`src/rtl/time_set_controller.sv`:
```
// time_set_controller: 24-hour hh:mm:ss register with a button-driven edit FSM.
// In RUN the time advances on tick_1hz. In the three SET states it is frozen,
// the selected field is stepped by ADJ events, and an inactivity timeout
// returns to RUN. Every output comes straight from a flop.
module time_set_controller #(
    parameter int unsigned TIMEOUT_S = 10   // edit inactivity timeout in ticks, 1..63
) (
    input  logic       clk,
    input  logic       reset,
    input  logic       tick_1hz,
    input  logic [1:0] mode_evt,
    input  logic [1:0] adj_evt,
    output logic [4:0] hours,
    output logic [5:0] minutes,
    output logic [5:0] seconds,
    output logic [1:0] field_sel,
    output logic       blink
);

    // The state encoding is the field_sel value, so field_sel is the state flop itself.
    typedef enum logic [1:0] {
        RUN     = 2'd0,
        SET_HR  = 2'd1,
        SET_MIN = 2'd2,
        SET_SEC = 2'd3
    } state_t;

    localparam logic [1:0] EVT_NONE  = 2'd0;
    localparam logic [1:0] EVT_SHORT = 2'd1;
    localparam logic [1:0] EVT_LONG  = 2'd2;

    // The timeout fires on the tick that would bring the counter to TIMEOUT_S.
    localparam logic [5:0] TO_LAST = 6'(TIMEOUT_S - 1);

    state_t     state, state_n;
    logic [4:0] hours_n;
    logic [5:0] minutes_n, seconds_n;
    logic       blink_n;
    logic [5:0] to_cnt, to_cnt_n;
    logic [1:0] mode, adj;

    // Wrapping step helpers; no carry or borrow leaves these functions.
    function automatic logic [4:0] hr_inc(input logic [4:0] h);
        return (h >= 5'd23) ? 5'd0 : h + 5'd1;
    endfunction

    function automatic logic [4:0] hr_dec(input logic [4:0] h);
        return (h == 5'd0 || h > 5'd23) ? 5'd23 : h - 5'd1;
    endfunction

    function automatic logic [5:0] ms_inc(input logic [5:0] v);
        return (v >= 6'd59) ? 6'd0 : v + 6'd1;
    endfunction

    function automatic logic [5:0] ms_dec(input logic [5:0] v);
        return (v == 6'd0 || v > 6'd59) ? 6'd59 : v - 6'd1;
    endfunction

    // Code 3 from either detector is not a valid event; fold it to "none".
    always_comb begin
        mode = (mode_evt == 2'd3) ? EVT_NONE : mode_evt;
        adj  = (adj_evt  == 2'd3) ? EVT_NONE : adj_evt;
    end

    // Next-state, time, blink and timeout logic. Priority in SET states is
    // mode event, then adj event, then tick; a mode event swallows a
    // coincident adj event and a coincident tick.
    always_comb begin
        state_n   = state;
        hours_n   = hours;
        minutes_n = minutes;
        seconds_n = seconds;
        blink_n   = blink;
        to_cnt_n  = to_cnt;

        case (state)
            RUN: begin
                blink_n  = 1'b0;
                to_cnt_n = 6'd0;
                if (mode == EVT_SHORT) begin
                    // Entering edit drops any coincident tick.
                    state_n = SET_HR;
                end else if (tick_1hz) begin
                    if (seconds >= 6'd59) begin
                        seconds_n = 6'd0;
                        if (minutes >= 6'd59) begin
                            minutes_n = 6'd0;
                            hours_n   = hr_inc(hours);
                        end else begin
                            minutes_n = minutes + 6'd1;
                        end
                    end else begin
                        seconds_n = seconds + 6'd1;
                    end
                end
            end

            default: begin
                if (mode != EVT_NONE) begin
                    to_cnt_n = 6'd0;
                    blink_n  = 1'b0;
                    if (mode == EVT_LONG) begin
                        state_n = RUN;
                    end else begin
                        case (state)
                            SET_HR:  state_n = SET_MIN;
                            SET_MIN: state_n = SET_SEC;
                            default: state_n = RUN;
                        endcase
                    end
                end else if (adj != EVT_NONE) begin
                    to_cnt_n = 6'd0;
                    blink_n  = 1'b0;
                    case (state)
                        SET_HR:  hours_n   = (adj == EVT_SHORT) ? hr_inc(hours)   : hr_dec(hours);
                        SET_MIN: minutes_n = (adj == EVT_SHORT) ? ms_inc(minutes) : ms_dec(minutes);
                        default: seconds_n = (adj == EVT_SHORT) ? ms_inc(seconds) : ms_dec(seconds);
                    endcase
                end else if (tick_1hz) begin
                    if (to_cnt >= TO_LAST) begin
                        state_n  = RUN;
                        to_cnt_n = 6'd0;
                        blink_n  = 1'b0;
                    end else begin
                        to_cnt_n = to_cnt + 6'd1;
                        blink_n  = ~blink;
                    end
                end
            end
        endcase
    end

    // State, time fields, blink phase and timeout counter registers.
    always_ff @(posedge clk or posedge reset) begin
        if (reset) begin
            state   <= RUN;
            hours   <= 5'd0;
            minutes <= 6'd0;
            seconds <= 6'd0;
            blink   <= 1'b0;
            to_cnt  <= 6'd0;
        end else begin
            state   <= state_n;
            hours   <= hours_n;
            minutes <= minutes_n;
            seconds <= seconds_n;
            blink   <= blink_n;
            to_cnt  <= to_cnt_n;
        end
    end

    assign field_sel = state;

endmodule

```
`config.mk`:
```
export PLATFORM = ihp-sg13g2
export DESIGN_NAME = time_set_controller
export DESIGN_NICKNAME = d
export VERILOG_FILES = /design/src/rtl/time_set_controller.sv
export SDC_FILE = /design/constraint.sdc
export NUM_CORES = 1
export LEC_CHECK = 0
export BUFFER_PORTS_ARGS = -buffer_cell sg13g2_buf_2
export CAP_MARGIN = 20
export CORE_UTILIZATION = 60
export CTS_CLUSTER_SIZE = 8
export DETAILED_ROUTE_END_ITERATION = 12
export PLACE_DENSITY = 0.83
export SYNTH_ARGS = -nofsm -noshare
export SYNTH_HDL_FRONTEND = slang
export SYNTH_SLANG_ARGS = --single-unit
```
`constraint.sdc`:
```
create_clock -name clk -period 3.6 [get_ports clk]
set_clock_uncertainty 0.1 [all_clocks]
set_input_delay 0.18 -clock clk [delete_from_list [all_inputs] [get_ports clk]]
set_output_delay 0.18 -clock clk [all_outputs]
set_load 0.01 [all_outputs]
```
==> results of run 1 <==
per-stage QoR:
step           utilization [%]  hold slack, ns
6_report                  69.3           0.119
5_1_grt                   69.3           0.122
4_1_cts                   69.3           0.113
3_5_place_dp              68.0           0.216
3_3_place_gp              68.0           0.207
2_1_floorplan                -           0.192
metal layers:
metal / track usage, % / part of all wire [%]
Metal5: 0 / 0
Metal4: 0 / 5.0
Metal3: 11.9 / 44
Metal2: 21.4 / 51
kinds of logic after synthesis:
logic type / synth area share, %
buffers and inverters: 8.47
muxes: 2.09
xor gates and xnor gates: 1.63
and+or+nand+nor: 33.1
DFF: 33.1
AOI/OAI and AO/OA: 21.7
registers in the layout, summed over array words and instances (netlist names):
name and count:
field_sel 2, blink 1, to_cnt 4, minutes 6, hours 5, seconds 6
cells in the mapped netlist, types with 9 or more instances:
cell type and number:
nor4_1 10, nand3_1 16, a21oi_1 27, inv_1 15, a22oi_1 11, nand2b_1 9
nor2_1 20, o21ai_1 32, nand2_1 22, nor3_1 13, dfrbpq_1 24
area by class of cell:
class / instances / area [um2]
Clock buffer: 5 / 72.6
Multi-Input combinational cell: 213 / 2080
Timing Repair Buffer: 47 / 388
Inverter: 15 / 81.6
Sequential cell: 24 / 1180
Fill cell: 277 / 1680
path summary, 6_finish.rpt:
check	to	from	slack (ns)
max	hours[1]$_DFFE_PP0P_	minutes[1]$_DFFE_PP0P_	2.13
min	to_cnt[0]$_DFFE_PP0P_	tick_1hz	0.12
max reg2reg	hours[1]$_DFFE_PP0P_	minutes[1]$_DFFE_PP0P_	2.13
min reg2reg	to_cnt[3]$_DFFE_PP0P_	to_cnt[2]$_DFFE_PP0P_	0.22
max in group asynchronous	hours[1]$_DFFE_PP0P_	reset	2.75
min in group asynchronous	minutes[3]$_DFFE_PP0P_	reset	0.16
worst reg2reg max path: stages, from the launching register on:
cell	delay (ns)
dfrbpq_1	0.18
buf_1	0.15
nand2_2	0.14
a221oi_1	0.40
and4_1	0.25
a22oi_1	0.06
nand4_1	0.06
power groups by stage:
stage / sequential, uW / combinational, uW / clock (uW)
2_1_floorplan: 539 / 296 / 0
6_report: 518 / 432 / 110
4_1_cts: 518 / 428 / 111
3_5_place_dp: 522 / 425 / 0
3_3_place_gp: 518 / 419 / 0
5_1_grt: 530 / 478 / 121
==> results_dict.tcl, run 1 <==
set metrics [dict create \
    dieHeight_um 112 \
    port_buffers 26 \
    track_usage_pct 8.03 \
    critPathTopFamily "compound AO/OA/AOI/OAI gates" \
    drive_gt1_share_pct 11.5 \
    worstSkewPairLatency_ns 0.20 \
    fin_tns_setup_ns 0 \
    hold_violations 0 \
    cp-start-kind "flip-flop" \
    final_nets 313 \
    ys_ff_latch 24 \
    ys_seq_area_share_pct 33.1 \
    syn_area_um2 3560 \
    maxSlewHeadroom_pct 83.3 \
    core_um2 5480 \
    viasPerCell 6.97 \
    synth_cells 266 \
    rsz0062_at_grt "false" \
    drv_fanout 0 \
    grt_max_degree 9 \
    num_antenna_cells 0 \
    clock-sinks 24 \
    hpwl_um 5330 \
    wire_per_inst_um 23.0 \
    combPwrFrac_pct 40.7 \
    htree_levels 2 \
    arrival_ns 1.44 \
    ir_drop_mv 2.12 \
    p_int_uw 688 \
    ioPinCount 27 \
    maxCapViolCount 0 \
    grt_pass1_vias 2002 \
    criticalPathCategory "flip-flop to flip-flop" \
    cts_setup_buffers 0 \
    seqPwrFrac_pct 48.9 \
    final_area_um2 3800 \
    avgSynthCellArea_um2 13.4 \
    final-setup-viol-count 0 \
    die_x_um 112 \
    cts_tree "built" \
    ctsLongestPathBuffers 2 \
    end_kind "flip-flop" \
    placed_area_um2 3720 \
    hp-class "primary input to flip-flop" \
    p_leak_uw 0.122 \
    firstDrtPassIters 4 \
    crit_chain "buf_1 -> nand2_2 -> a221oi_1 -> and4_1 -> a22oi_1 -> nand4_1" \
    numCtsBuffers 5 \
    drv_slew 0 \
    grt_first_pass_wirelength_um 11600 \
    fin_ws_ns 2.13 \
    period_minus_slack_ns 1.47 \
    p_per_area_nw_per_um2 279 \
    holdPathStages 3 \
    crit_slowest_cell "a221oi_1" \
    wl_metal4_um 350 \
    ys_types 35 \
    drt-total-wl_um 7000 \
    worst_pin_slew_ns 0.420 \
    synth_largest_area_cell "dfrbpq_1" \
    cp.required_ns 3.58 \
    slowest_delay_ns 0.40 \
    antenna_found_initial 0 \
    fin_crit_sh_pct 40.7 \
    final_common_cell "o21ai_1" \
    hold_buffers 0 \
    rows 19 \
    clkPwrFrac_pct 10.4 \
    post_cts_resized 0 \
    clk_pin_slew_ns 0.05 \
    yosysWarnings 1 \
    drt_iter0_drc 131 \
    p_sw_share_pct 35.0 \
    cts_root_buf "buf_4" \
    dp_slack_ns 2.16 \
    taps 0 \
    synthToLayoutAreaGrowth_pct 6.79 \
    final_cell_mix "o21ai_1, a21oi_1, buf_2" \
    critPathBufInv 1 \
    wl_metal3_um 3080 \
    p_sw_uw 371 \
    status "completed" \
    synthTopCellsByArea "dfrbpq_1, o21ai_1, a21oi_1" \
    initial_core_util_pct 64.9 \
    postRouteAntennaNets 0 \
    wl_metal2_um 3560 \
    place_congestion 0.472 \
    yosysTopAreaCellShare_pct 33.1 \
    dieArea_um2 12500 \
    dr_total_vias 2119 \
    reg2reg_depth 6 \
    fin_cells 304 \
    cp.depth 6 \
    synth_ff_type "dfrbpq_1" \
    synth_fp_nets 273 \
    route.detailed.drc 0 \
    fmax_ghz 0.682 \
    place_inst 299 \
    power_uw 1060 \
    critPathMaxFanout 8 \
    overflow 0 \
]
No activity file was read; power rests on OpenSTA's default activity.
==> inputs of run 2 (changes only) <==
Settings changed: CORE_UTILIZATION 60 to 53, PLACE_DENSITY 0.83 to 0.77.
Clock period 3.6 ns to 1.29 ns, I/O delays scaled along.
==> run 2 against run 1 <==
Register-to-register slack lost 2.1 ns. Cell count grew 6.6%. Critical path depth shrank 1. Global-route usage shrank 0.61 points. Critical path type unchanged. Highest routed layer is now Metal5.
==> results_dict.tcl, run 2 (synthesized netlist as in run 1, its figures left out) <==
set metrics [dict create \
    synthToLayoutAreaGrowth_pct 13.0 \
    final_cell_mix "o21ai_1, buf_2, buf_1" \
    hold_violations 0 \
    maxSlewHeadroom_pct 89.5 \
    period_minus_slack_ns 1.21 \
    p_per_area_nw_per_um2 753 \
    maxCapViolCount 0 \
    clock-sinks 24 \
    placed_area_um2 3880 \
    drv_slew 0 \
    num_antenna_cells 0 \
    wl_metal4_um 358 \
    p_leak_uw 0.168 \
    worst_hold_slack_ns 0.0609 \
    top_regs "minutes x6, seconds x6, hours x5" \
    n_fill_cell 375 \
    port_buffers 26 \
    antenna_found_initial 0 \
    dr_total_vias 2137 \
    cts_root_buf "buf_4" \
    cp.required_ns 1.25 \
    initial_core_util_pct 54.9 \
    numCtsBuffers 5 \
    fin_cells 324 \
    drive_gt1_share_pct 15.4 \
    rows 21 \
    grt_first_pass_wirelength_um 11900 \
    worst_pin_slew_ns 0.264 \
    place_inst 317 \
    firstDrtPassIters 4 \
    grt_max_degree 9 \
    final_nets 333 \
    end_kind "flip-flop" \
    drv_fanout 0 \
    dieArea_um2 13700 \
    r2r_slack_ns 0.08 \
    critPathMaxFanout 5 \
    arrival_ns 1.18 \
    route.detailed.drc 0 \
    cpMostUsedCell "nand3_1" \
    criticalPathCategory "flip-flop to flip-flop" \
    critPathTopFamily "compound AO/OA/AOI/OAI gates" \
    overflow 0 \
    place_congestion 0.486 \
    core_um2 6480 \
    final_core_utilization_pct 62.0 \
    seqPwrFrac_pct 48.6 \
    wl_metal2_um 3670 \
    p_sw_uw 1040 \
    htree_levels 2 \
    crit_chain "nand3_1 -> a221oi_1 -> buf_2 -> nand3_1 -> a22oi_1" \
    viasPerCell 6.60 \
    combPwrFrac_pct 41.4 \
    wire_per_inst_um 22.1 \
    crit_slowest_cell "a221oi_1" \
    ioPinCount 27 \
    final_area_um2 4020 \
    clkPwrFrac_pct 10.1 \
    critPathBufInv 1 \
    fmax_ghz 0.824 \
    dieHeight_um 117 \
    die_x_um 117 \
    final-setup-viol-count 0 \
    wl_metal3_um 3140 \
    hp-class "primary input to flip-flop" \
    ir_drop_mv 4.53 \
    cts_tree "built" \
    hpwl_um 5700 \
    fin_crit_sh_pct 94.0 \
    p_int_uw 1980 \
    clk_pin_slew_ns 0.05 \
    taps 0 \
    worstSkewPairLatency_ns 0.20 \
    ctsLongestPathBuffers 2 \
    drt_iter0_drc 161 \
    status "completed" \
    drt-total-wl_um 7170 \
    rsz0062_at_grt "true" \
    slowest_delay_ns 0.25 \
    track_usage_pct 7.42 \
    p_sw_share_pct 34.5 \
    postRouteAntennaNets 0 \
    grt_pass1_vias 2074 \
    cp-start-kind "flip-flop" \
]
[run 2: metrics by stage]
step           setup WS, ns  total power [uW]   TNS, ns
2_1_floorplan        0.0371              2330         0
3_3_place_gp         0.0752              2690         0
3_5_place_dp         0.0593              2710         0
4_1_cts              0.0527              3020         0
5_1_grt            -0.00484              3240  -0.00484
6_report             0.0768              3030         0
[run 2: layout make-up]
class | instances | area [um2] | share of cell area [%]
Clock buffer | 5 | 72.6 | 1.81
Sequential cell | 24 | 1180 | 29.4
Multi-Input combinational cell | 213 | 2110 | 52.4
Inverter | 15 | 81.6 | 2.03
Timing Repair Buffer | 67 | 577 | 14.4
[run 2: power groups by stage]
| stage | registers, uW | clock network [uW] | logic, uW |
|---|---|---|---|
| after floorplan | 1510 | 0 | 825 |
| after global placement | 1470 | 0 | 1220 |
| after detailed placement | 1480 | 0 | 1230 |
| after CTS | 1470 | 314 | 1240 |
| after global routing | 1500 | 338 | 1410 |
| final | 1470 | 304 | 1250 |
[run 2: final timing paths]
check | startpoint | to | cells past startpoint
worst max-delay path | minutes[3]$_DFFE_PP0P_ | hours[4]$_DFFE_PP0P_ | 5
worst min-delay path | mode_evt[0] | field_sel[0]$_DFFE_PP0P_ | 3
worst max register to register | minutes[3]$_DFFE_PP0P_ | hours[4]$_DFFE_PP0P_ | 5
worst min register to register | blink$_DFFE_PP0P_ | blink$_DFFE_PP0P_ | 2
max in group asynchronous | reset | seconds[4]$_DFFE_PP0P_ | 3
min in group asynchronous | reset | minutes[3]$_DFFE_PP0P_ | 2
[run 2: worst min-delay path: stages]
cell and delay, ns:
buf_2 0.09, nand2b_1 0.10, o21ai_1 0.07
[run 2: routing by layer]
| layer | GRT usage, % | share of wire (%) |
|---|---|---|
| Metal5 | 0 | 0.15 |
| Metal4 | 0 | 5.0 |
| Metal3 | 11.0 | 44 |
| Metal2 | 19.8 | 51 |
[run 2: repair_timing]
item                                   4_1_cts  5_1_grt
endpoints found under the hold margin        1        0
gates resized for setup                      0       12
hold buffers                                 1        0
setup buffers                                0        1
setup endpoints to repair                    0       13
